**src/rtl/q3_scan_pkg.sv**
```systemverilog
// Shared types and sizing for the q3 mux scan controller.
package q3_scan_pkg;

    localparam int unsigned MUX_WIDTH = 16;
    localparam int unsigned MUX_SEL_W = 4;

    typedef enum logic [1:0] {
        IDLE = 2'd0,
        SCAN = 2'd1,
        DONE = 2'd2
    } scan_state_t;

endpackage

```
**src/rtl/q3_mux_scan_ctrl_sel_counter.sv**
```systemverilog
// Select counter for the mux scan: synchronous load-zero, count enable, terminal count.
module q3_sel_counter #(
    parameter int unsigned SEL_W = 4
) (
    input  logic             clk,
    input  logic             rst_n,
    input  logic             clr,
    input  logic             en,
    output logic [SEL_W-1:0] cnt,
    output logic             tc_c
);

    logic [SEL_W-1:0] cnt_q;
    logic [SEL_W-1:0] cnt_d;

    always_comb begin
        cnt_d = cnt_q;
        if (clr) begin
            cnt_d = '0;
        end else if (en) begin
            cnt_d = cnt_q + SEL_W'(1);
        end
    end

    always_ff @(posedge clk or negedge rst_n) begin
        if (!rst_n) begin
            cnt_q <= '0;
        end else begin
            cnt_q <= cnt_d;
        end
    end

    assign cnt  = cnt_q;
    assign tc_c = (cnt_q == {SEL_W{1'b1}});

endmodule

```
**src/rtl/q3_mux_scan_ctrl.sv**
```systemverilog
// Drives a word and a select sweep into a 16:1 mux and reassembles its output for comparison.
// Optional parity check of the sampled stream: define MUX_SCAN_PARITY_EN.
module q3_mux_scan_ctrl
    import q3_scan_pkg::*;
#(
    parameter int unsigned WIDTH = MUX_WIDTH,
    parameter int unsigned SEL_W = MUX_SEL_W
) (
    input  logic             clk,
    input  logic             rst_n,
    input  logic             start,
    input  logic [WIDTH-1:0] data_in,
    input  logic             mux_in,
    output logic [WIDTH-1:0] aa_out,
    output logic [SEL_W-1:0] sel,
    output logic             busy,
    output logic             done,
    output logic [WIDTH-1:0] cap_word,
    output logic             match
`ifdef MUX_SCAN_PARITY_EN
    ,
    output logic             parity_err
`endif
);

    scan_state_t      state_q, state_d;
    logic [WIDTH-1:0] aa_q, aa_d;
    logic [WIDTH-1:0] cap_q, cap_d;
    logic             match_q, match_d;
    logic             busy_q, busy_d;
    logic             done_q, done_d;
    logic             cnt_clr, cnt_en;
    logic             sel_tc_c;
    logic [SEL_W-1:0] sel_cnt;
`ifdef MUX_SCAN_PARITY_EN
    logic             par_q, par_d;
    logic             perr_q, perr_d;
`endif

    q3_sel_counter #(.SEL_W(SEL_W)) u_sel_counter (
        .clk   (clk),
        .rst_n (rst_n),
        .clr   (cnt_clr),
        .en    (cnt_en),
        .cnt   (sel_cnt),
        .tc_c  (sel_tc_c)
    );

    always_ff @(posedge clk or negedge rst_n) begin
        if (!rst_n) begin
            state_q <= IDLE;
        end else begin
            state_q <= state_d;
        end
    end

    always_comb begin
        state_d = state_q;
        case (state_q)
            IDLE:    if (start) state_d = SCAN;
            SCAN:    if (sel_tc_c) state_d = DONE;
            DONE:    state_d = IDLE;
            default: state_d = IDLE;
        endcase
    end

    // Datapath next values; mux_in is sampled a full cycle after sel settles.
    always_comb begin
        aa_d    = aa_q;
        cap_d   = cap_q;
        match_d = match_q;
        busy_d  = busy_q;
        done_d  = 1'b0;
        cnt_clr = 1'b0;
        cnt_en  = 1'b0;
`ifdef MUX_SCAN_PARITY_EN
        par_d   = par_q;
        perr_d  = perr_q;
`endif
        case (state_q)
            IDLE: begin
                if (start) begin
                    aa_d    = data_in;
                    cap_d   = '0;
                    match_d = 1'b0;
                    busy_d  = 1'b1;
                    cnt_clr = 1'b1;
`ifdef MUX_SCAN_PARITY_EN
                    par_d   = 1'b0;
                    perr_d  = 1'b0;
`endif
                end
            end
            SCAN: begin
                cap_d[sel_cnt] = mux_in;
                cnt_en         = !sel_tc_c;
`ifdef MUX_SCAN_PARITY_EN
                par_d          = par_q ^ mux_in;
`endif
                if (sel_tc_c) begin
                    busy_d = 1'b0;
                    done_d = 1'b1;
                end
            end
            DONE: begin
                match_d = (cap_q == aa_q);
`ifdef MUX_SCAN_PARITY_EN
                perr_d  = (par_q != (^aa_q));
`endif
            end
            default: begin
                busy_d = 1'b0;
            end
        endcase
    end

    always_ff @(posedge clk or negedge rst_n) begin
        if (!rst_n) begin
            aa_q    <= '0;
            cap_q   <= '0;
            match_q <= 1'b0;
            busy_q  <= 1'b0;
            done_q  <= 1'b0;
`ifdef MUX_SCAN_PARITY_EN
            par_q   <= 1'b0;
            perr_q  <= 1'b0;
`endif
        end else begin
            aa_q    <= aa_d;
            cap_q   <= cap_d;
            match_q <= match_d;
            busy_q  <= busy_d;
            done_q  <= done_d;
`ifdef MUX_SCAN_PARITY_EN
            par_q   <= par_d;
            perr_q  <= perr_d;
`endif
        end
    end

    assign aa_out   = aa_q;
    assign sel      = sel_cnt;
    assign busy     = busy_q;
    assign done     = done_q;
    assign cap_word = cap_q;
    assign match    = match_q;
`ifdef MUX_SCAN_PARITY_EN
    assign parity_err = perr_q;
`endif

endmodule

```
**config.mk**
```make
export PLATFORM = ihp-sg13g2
export DESIGN_NAME = q3_mux_scan_ctrl
export DESIGN_NICKNAME = d
export VERILOG_FILES = /design/src/rtl/q3_scan_pkg.sv /design/src/rtl/q3_mux_scan_ctrl_sel_counter.sv /design/src/rtl/q3_mux_scan_ctrl.sv
export SDC_FILE = /design/constraint.sdc
export NUM_CORES = 1
export LEC_CHECK = 0
export ABC_CLOCK_PERIOD_IN_PS = 2900
export BUFFER_PORTS_ARGS = -buffer_cell sg13g2_buf_2
export CAP_MARGIN = 5
export CORE_UTILIZATION = 57
export CTS_CLUSTER_SIZE = 4
export DETAILED_ROUTE_END_ITERATION = 10
export HOLD_SLACK_MARGIN = 0.08
export PLACE_DENSITY = 0.87
export SLEW_MARGIN = 20
export SYNTH_ARGS = -nofsm -noshare
export SYNTH_HDL_FRONTEND = slang
export SYNTH_SLANG_ARGS = --single-unit
```
**constraint.sdc**
```tcl
create_clock -name clk -period 2.9 [get_ports clk]
set_input_delay 0.29 -clock clk [delete_from_list [all_inputs] [get_ports clk]]
set_output_delay 0.29 -clock clk [all_outputs]
set_load 0.1 [all_outputs]
```
Yosys cells after proc, flatten, opt, wreduce, memory -nomap -nowiden
Cells that the tools add are included.
- bits in read-only memories: 0
- input port bits: 20
- memories kept: 0
- logic and storage cells: 48
- latch bits: 0
- output and inout bits: 39
- register bits after elaboration: 41
- RAM bits: 0
- $lt $le $gt $ge: 2
- muxes and demuxes: 20
- multipliers: 0
- shift-type cells: 0
- div/mod/pow operators: 0
- bitwise logic cells: 1
- add/subtract/negate cells: 1
- reductions and logical operators: 11
- eq/ne operators: 6
- operators with widths (cell ; count):
    16-bit case mux with 2 select lines ; 1
    16-bit bitwise mux ; 1
    16-bit == test ; 1
    16-bit two-way mux ; 1
    1-bit two-way mux ; 9
    4-bit two-way mux ; 2
    2-bit AND reduction ; 4
    2-bit nonzero test ; 3
    4-bit by 5-bit < comparator with 1-bit output, second input constant ; 1
    4-bit by 1-bit adder with 4-bit output, second input constant ; 1
    1-bit demux with 4-bit select ; 1
    4-bit == test, second input constant ; 1
    4-bit by 1-bit greater-or-equal comparator with 1-bit output, second input constant ; 1
    2-bit two-way mux ; 2
    2-bit inequality test, second input constant ; 2
    2-bit case mux with 2 select lines ; 1
    1-bit case mux with 3 select lines ; 1
    3-bit AND reduction ; 1
    2-bit by 1-bit == test with 1-bit output, second input constant ; 1
    2-bit == test, second input constant ; 1
    2-bit logical NOT ; 1
    1-bit case mux with 2 select lines ; 1
    1-bit logical AND ; 1
    1-bit logical NOT ; 1
    1-bit inverter ; 1

Logic depth before layout (Yosys ltp)
Gate-level depths: netlist of the first run.
- word-level depth: 6
- depth in mapped cells: 5
- depth with buffers taken out: 4

By module
From an unflattened synthesis of the first run, not the netlist that was laid out.
- cell total of the unflattened synthesis: 168
- area, all modules: 3630.6 sq um
- by module, submodules not included (module ; sequential area each (sq um) ; area an instance (sq um) ; cells an instance ; times used):
    q3_mux_scan_ctrl ; 1812.6 ; 3305.8 ; 152 ; 1
    q3_sel_counter ; 196.0 ; 324.8 ; 16 ; 1

Least setup slack after synthesis of the first run
No wires, ideal clock.
- path type: flip-flop to flip-flop
- start point: register u_sel_counter.cnt_q[2], in the netlist u_sel_counter.cnt[2]
- end point: register cap_q[12], in the netlist cap_word[12]
- stages on the path, launching flop included: 5
- path slack: 1634 ps
- data arrival time: 1144 ps
- data required time: 2778 ps
- path buffers: 0
- setup time: 122 ps
- period minus slack after synthesis: 1266 ps
- cell sequence: dfrbpq_1 nand3b_1 or2_2 nor2b_1 mux2_1
- word-level cells in the longest chain between the ends: 6
- elaborated cells on any way between the ends: 7
- those cells by class: 2 x order compare; 4 x mux; 1 x reduce/logical
- ends and longest elaborated chain (what ; line ; source):
    start, declared ; q3_mux_scan_ctrl_sel_counter.sv:13 ; logic [SEL_W-1:0] cnt_q;
    start signal, assigned ; q3_mux_scan_ctrl_sel_counter.sv:29 ; cnt_q <= cnt_d;
    4-bit by 5-bit < comparator with 1-bit output (not written as such) or 4-bit by 1-bit greater-or-equal comparator with 1-bit output (tied branches) ; q3_mux_scan_ctrl.sv:95 ; cap_d[sel_cnt] = mux_in;
    1-bit logical AND (not written as such) ; q3_mux_scan_ctrl.sv:95 ;
    1-bit two-way mux (not written as such) ; q3_mux_scan_ctrl.sv:95 ;
    1-bit demux with 4-bit select * ; q3_mux_scan_ctrl.sv:95 ;
    16-bit bitwise mux * ; q3_mux_scan_ctrl.sv:95 ;
    16-bit case mux with 2 select lines * ; q3_mux_scan_ctrl.sv:80 ; case (state_q)
    end signal, assigned ; q3_mux_scan_ctrl.sv:130 ; cap_q <= cap_d;
    end, declared ; q3_mux_scan_ctrl.sv:28 ; logic [WIDTH-1:0] cap_q, cap_d;
Mark *: on every way between the ends. The rest lies on a longest branch, timed or not.
A chain may end at the register's enable or synchronous reset.

Final worst setup path of the first run
- start point: register state_q[1]
- end point: register aa_q[3], in the netlist aa_out[3]
- word-level cells in the longest chain between the ends: 2
- ends and longest elaborated chain (what ; line ; source):
    start, declared ; q3_mux_scan_ctrl.sv:26 ; scan_state_t state_q, state_d;
    start signal, assigned ; q3_mux_scan_ctrl.sv:53 ; state_q <= state_d;
    2-bit logical NOT ; q3_mux_scan_ctrl.sv:80 ;
    2-bit AND reduction (no source line) ; n/a ;
    end signal, assigned ; q3_mux_scan_ctrl.sv:119 ; aa_q <= '0;
    end signal, assigned ; q3_mux_scan_ctrl.sv:129 ; aa_q <= aa_d;
    end, declared ; q3_mux_scan_ctrl.sv:27 ; logic [WIDTH-1:0] aa_q, aa_d;
Every way passes these cells.

==> reports/metrics.cfg, run 1 <==
[pwr]
cellLeakagePower_uw=0.1352
peakVddDrop_mv=6.599
power.total_uw=3006
clkPwrFrac_pct=8.4
power_frac_comb_pct=49.9
power.internal_uw=1660
seqPwrFrac_pct=41.8
sw_frac_of_total_pct=44.79
power.net_switching_uw=1346
p_per_area_nw_per_um2=705.1

[clocking]
cts_tree=done
clock_latency_ns=0.23
cts_setup_buffers=0
cts_hold_buffers=0
numCtsBuffers=9
root_buffer=buf_4
cts_buffer_depth=2
cts_max_level=3
cts_resized=0
clock_sink_count=41
clk_pin_slew_ns=0.04

[timing]
worst_pin_slew_ns=0.2505
period_share_pct=43.24
period_minus_slack_ns=1.254
fin_skew_ns=0.003553
drv_fanout=0
maxSlewViolCount=0
max-slew-margin-rel_pct=90.01
hold_viol_final=0
tns_ns=0
setup_viol=0
max_freq_ghz=0.7975
rsz0062_at_grt=false
timing.hold.ws_ns=0.2507

[hold_path]
hold_path.class=input port to flop
hold_end=aa_out[11]
holdCritStartpoint=data_in[11]
holdPathStages=2

[synthesis]
ys_types=20
synthCells=168
synthTopCellsByCount=dfrbpq_1 (41), mux2_1 (31), nor2b_1 (20)
yosys_warnings=1
ys_seq_area_share_pct=56.28
synth_flop_cell=dfrbpq_1
syn_nets=188
syn_area_um2=3569
syn_area_per_cell_um2=21.24
synth_top_cell_area_share_pct=56.28
synth.area.top_cells=dfrbpq_1 (56%), mux2_1 (16%), xor2_1 (6.9%), nor2b_1 (5.1%), buf_8 (2.6%)
ys_ff_latch=41
yosysMostFrequentCell=dfrbpq_1
synth_top_cell_by_area=dfrbpq_1

[layout]
n_antenna_cell=0
syn_to_final_growth_pct=19.47
nFillCells=260
fin_area_um2=4264
seq_area_um2=2009
multi_input_area_um2=1448
instances_no_fill=251
nets=266
layout-drive-gt1-share_pct=27.89

[place]
place_area_um2=4095
place_congestion=0.5085
dp.cells=235
numPortBuffers=58
dp_hpwl_um=5239

[setup_path]
reg2reg_depth=5
crit_arrival_ns=1.37
r2r_setup_slack_ns=1.65
rr_startpoint=state_q[1]
critPathKind=flop to flop
critPathCaptureType=flop
startpoint_type=flop
required_ns=3.01
crit_fanout=8
timing.rr.end=aa_out[3]

[global_routing]
grt.overflow.total=0
grt_usage_pct=7.081
grt_pass1_vias=1440
grt_max_degree=9
grt_first_pass_wirelength_um=9612
antenna_found_initial=0

[die]
die_h_um=114.1
ios=59
dieWidth_um=114.1
dieArea_um2=13030
core_area_um2=5951
rows=20
initial_utilization_pct=59.97
nWellTaps=0

[drt]
route.detailed.drc=0
vias=1384
first_pass_iters=4
routed_wl_um=6463
wire_per_inst_um=25.75
first_iter_violations=60
ant_nets=0
vias_per_cell=5.514

[flow_run]
maxCapViolations=0

[outcome]
status=completed

## power groups by stage
stage	Clock (uW)	Sequential [uW]	Combinational (uW)
after CTS	257	1260	1510
after global placement	0	1260	1490
final	251	1260	1500
after detailed placement	0	1270	1500
after floorplan	0	2030	470
after global routing	279	1280	1570
## state kept, by name, summed over array words and instances (netlist names)
| name | count |
|---|---|
| aa_out | 16 |
| done | 1 |
| match | 1 |
| busy | 1 |
| cap_word | 16 |
| state_q | 2 |
| u_sel_counter.cnt | 4 |
## metal layers
| metal | vias up | wire length, um | GRT usage [%] |
|---|---|---|---|
| Metal1 | 761 | - | - |
| Metal2 | 612 | 3489 | 18.25 |
| Metal3 | 11 | 2900 | 10.94 |
| Metal4 | 0 | 72 | 0 |
| Metal5 | - | 0 | 0 |
## how the worst max path moves through the flow
stage                         startpoint           end  slack [ns]  cells past startpoint
finish                        state_q[1]     aa_out[3]        1.65                      5
global placement                   start     aa_out[1]        1.59                      6
global route                  state_q[1]   cap_word[3]        1.52                      6
detailed placement                 start     aa_out[3]        1.57                      6
CTS                           state_q[1]     aa_out[3]        1.65                      5
floorplan           u_sel_counter.cnt[2]  cap_word[12]        1.63                      4
## metrics by stage
step                utilization [%]  setup WS (ns)
finish                        71.65          1.646
floorplan                         -          1.634
global placement              68.81          1.593
detailed placement            68.81          1.573
global route                  71.65          1.518
CTS                           71.65          1.647
## critical path, stage by stage (launching register included)
cell      delay [ns]
dfrbpq_1        0.23
nand2b_1        0.15
nor2_2          0.16
buf_1           0.20
buf_1           0.21
mux2_1          0.20
## placed cells by master, fill, tap and decap left out
master	count
nand3b_1	1
mux2_1	31
nor4_1	3
buf_1	14
dfrbpq_1	41
nand4_1	2
o21ai_1	5
or2_2	1
xor2_1	17
nor3_1	5
nor2b_1	20
nor2_2	2
inv_1	9
nand3_1	2
buf_2	58
nand2b_1	7
a21oi_1	2
nor2_1	9
buf_4	9
nand2_1	12
xnor2_1	1
## cell type report
cell class                      instances  share of cell area (%)
Clock buffer                            9                   3.064
Inverter                                2                  0.2553
Timing Repair Buffer                   72                   14.72
Sequential cell                        41                   47.11
Multi-Input combinational cell        120                   33.96
Clock inverter                          7                  0.8936
## logic make-up (layout without fill, tap and decap cells)
kind of cell              after synthesis  after routing  synth area share, %
and+or+nand+nor                        64             64                15.71
DFF                                    41             41                56.28
muxes                                  31             31                15.76
xor gates and xnor gates               18             18                7.321
AOI/OAI and AO/OA                       7              7                1.779
buffers and inverters                   7             90                3.152
Note: power is estimated with default switching activity, not from simulation.
==> run 2, diff against run 1 <==
--- a/config.mk
+++ b/config.mk
@@ -5,14 +5,14 @@
 export SDC_FILE = /design/constraint.sdc
 export NUM_CORES = 1
 export LEC_CHECK = 0
-export ABC_CLOCK_PERIOD_IN_PS = 2900
+export ABC_CLOCK_PERIOD_IN_PS = 1000
 export BUFFER_PORTS_ARGS = -buffer_cell sg13g2_buf_2
 export CAP_MARGIN = 5
-export CORE_UTILIZATION = 57
+export CORE_UTILIZATION = 47
 export CTS_CLUSTER_SIZE = 4
 export DETAILED_ROUTE_END_ITERATION = 10
 export HOLD_SLACK_MARGIN = 0.08
-export PLACE_DENSITY = 0.87
+export PLACE_DENSITY = 0.77
 export SLEW_MARGIN = 20
 export SYNTH_ARGS = -nofsm -noshare
 export SYNTH_HDL_FRONTEND = slang
==> constraint.sdc (replaced) <==
create_clock -name clk -period 1 [get_ports clk]
set_input_delay 0.1 -clock clk [delete_from_list [all_inputs] [get_ports clk]]
set_output_delay 0.1 -clock clk [all_outputs]
set_load 0.1 [all_outputs]
==> run 2 against run 1 <==
Compared with the run above: core utilization down 6.4 points; register-to-register slack worse by 1.6 ns; non-clock buffer count up 29; global-route usage down 0.40 points; critical path depth unchanged; fmax up 35%; first-iteration DRC count up 53%; largest power group unchanged.
==> reports/metrics.cfg, run 2 (synthesis results as in run 1) <==
[clocking]
numCtsBuffers=9  ; unchanged
clk_pin_slew_ns=0.04  ; about the same
clock_sink_count=41  ; unchanged
cts_buffer_depth=2  ; unchanged
cts_max_level=3  ; unchanged
clock_latency_ns=0.23  ; about the same
root_buffer=buf_4
cts_tree=done

[global_routing]
grt.overflow.total=0  ; unchanged
antenna_found_initial=0  ; unchanged
grt_usage_pct=6.678  ; -0.40 points
grt_first_pass_wirelength_um=10650  ; +11%
grt_max_degree=9  ; unchanged
grt_pass1_vias=1595  ; +11%

[pwr]
cellLeakagePower_uw=0.1940  ; +44%
p_per_area_nw_per_um2=1907  ; +170%
peakVddDrop_mv=16.71  ; +150%

[drt]
routed-wl-metal3_um=2858  ; -1.4%
first_pass_iters=4  ; unchanged
first_iter_violations=92  ; +53%
drt-metal2-wl_um=4038  ; +16%
routed_wl_um=6951  ; +7.6%
wl_metal4_um=54  ; -25%
vias_per_cell=5.325  ; -3.4%
ant_nets=0  ; unchanged
wire_per_inst_um=24.83  ; -3.6%
route.detailed.drc=0  ; unchanged
vias=1491  ; +7.7%

[layout]
mostFrequentLayoutCells=buf_2 (64), mux2_1 (31), dfrbpq_2 (23), nor2b_1 (20), buf_1 (19)
syn_to_final_growth_pct=32.13
fin_area_um2=4716  ; +11%
n_antenna_cell=0  ; unchanged
instances_no_fill=280  ; +12%
nets=295  ; +11%
final_common_cell=buf_2
layout-drive-gt1-share_pct=36.79  ; +8.9 points

[timing]
max-slew-margin-rel_pct=90.58  ; +0.57 points
period_share_pct=93.10  ; +50 points
rsz0062_at_grt=false
max_freq_ghz=1.074  ; +35%
hold_viol_final=0  ; unchanged
timing.hold.ws_ns=0.1055  ; -0.1452 ns
fin_skew_ns=0.004612  ; +0.001059 ns
setup_viol=0  ; unchanged
worst_pin_slew_ns=0.2361  ; -0.01433 ns
period_minus_slack_ns=0.9310  ; -0.3229 ns
maxSlewViolCount=0  ; unchanged
drv_fanout=0  ; unchanged

[hold_path]
hold_path.class=input port to flop
holdPathStages=2  ; unchanged
hold_end=cap_word[15]
holdCritStartpoint=mux_in

[setup_path]
cpPeakStageDelay_ns=0.21  ; -0.02 ns
critical_path.cell_chain=nand2b_1 -> nor2_2 -> buf_8 -> buf_2 -> mux2_1
crit_fanout=8  ; unchanged
r2r_setup_slack_ns=0.07  ; -1.58 ns
critPathKind=flop to flop
cp_slowest_cell=dfrbpq_2
startpoint_type=flop
crit_arrival_ns=1.04  ; -0.33 ns
required_ns=1.11  ; -1.90 ns
timing.rr.end=aa_out[7]
critPathCaptureType=flop
reg2reg_depth=5  ; unchanged
rr_startpoint=state_q[1]

[die]
initial_utilization_pct=49.40  ; -11 points
dieArea_um2=14920  ; +15%
core_area_um2=7225  ; +21%
nWellTaps=0  ; unchanged
die_h_um=122.1  ; +7.0%
rows=22  ; +10%
dieWidth_um=122.1  ; +7.0%
ios=59  ; unchanged

[outcome]
status=completed

[place]
numPortBuffers=58  ; unchanged
place_congestion=0.4880  ; -4.0%
dp_hpwl_um=5283  ; +0.84%
place_area_um2=4197  ; +2.5%
dp.cells=243  ; +3.4%

[flow_run]
maxCapViolations=0  ; unchanged

[run 2: cell types whose count changed in the layout (fill, tap and decap cells not counted), sizes merged]
cell / change
dlygate4sd3: +16
buf: +13
[run 2: layout make-up]
class                   instances  area, um^2
flip-flops and latches         41        2050
clock inverters                 7       38.10
multi-input cells             120        1459
clock buffers                   9       130.6
repair buffers                101        1027
fillers                       340        2509
inverters                       2       10.89
[run 2: metal layers]
| layer | track usage, % | share of wire (%) | vias up |
|---|---|---|---|
| Metal5 | 0 | 0 | - |
| Metal4 | 0 | 0.78 | 0 |
| Metal3 | 9.755 | 41 | 16 |
| Metal2 | 17.92 | 58 | 659 |
| Metal1 | - | - | 816 |
[run 2: worst max path at each step]
stage,startpoint,endpoint,depth (start not counted)
floorplan,u_sel_counter.cnt[2],cap_word[12],4
global placement,state_q[1],aa_out[2],4
detailed placement,state_q[1],busy,6
CTS,state_q[1],busy,6
global route,state_q[1],busy,7
finish,state_q[1],aa_out[7],5
[run 2: report_power, final]
part / total [uW] / switching [uW] / internal, uW
logic: 4520 / 3130 / 1390
clock network: 728 / 377 / 351
registers: 3750 / 453 / 3290
total: 8990 / 3960 / 5030
[run 2: metrics by stage]
stage	power (uW)	utilization, %	worst slack (ns)	setup TNS, ns
global route	9381	65.27	0.01032	0
detailed placement	8178	58.09	0.009509	0
floorplan	7314	-	-0.05580	-0.2393
CTS	8956	64.11	0.00001632	0
global placement	8109	58.09	0.07515	0
finish	8992	65.27	0.06898	0
[run 2: critical path: cells and delay by family, from the launching register on]
kind | cells | cell delay (ns)
buf+inv | 2 | 0.23
flops | 1 | 0.21
simple gates | 2 | 0.20
mux | 1 | 0.18
[run 2: repair_timing]
action / CTS / global route
pin swaps: 0 / 1
endpoints found under the setup margin: 1 / 36
gates resized for setup: 1 / 9
setup buffers: 0 / 5
hold buffers: 16 / 0
hold endpoints to repair: 16 / 0
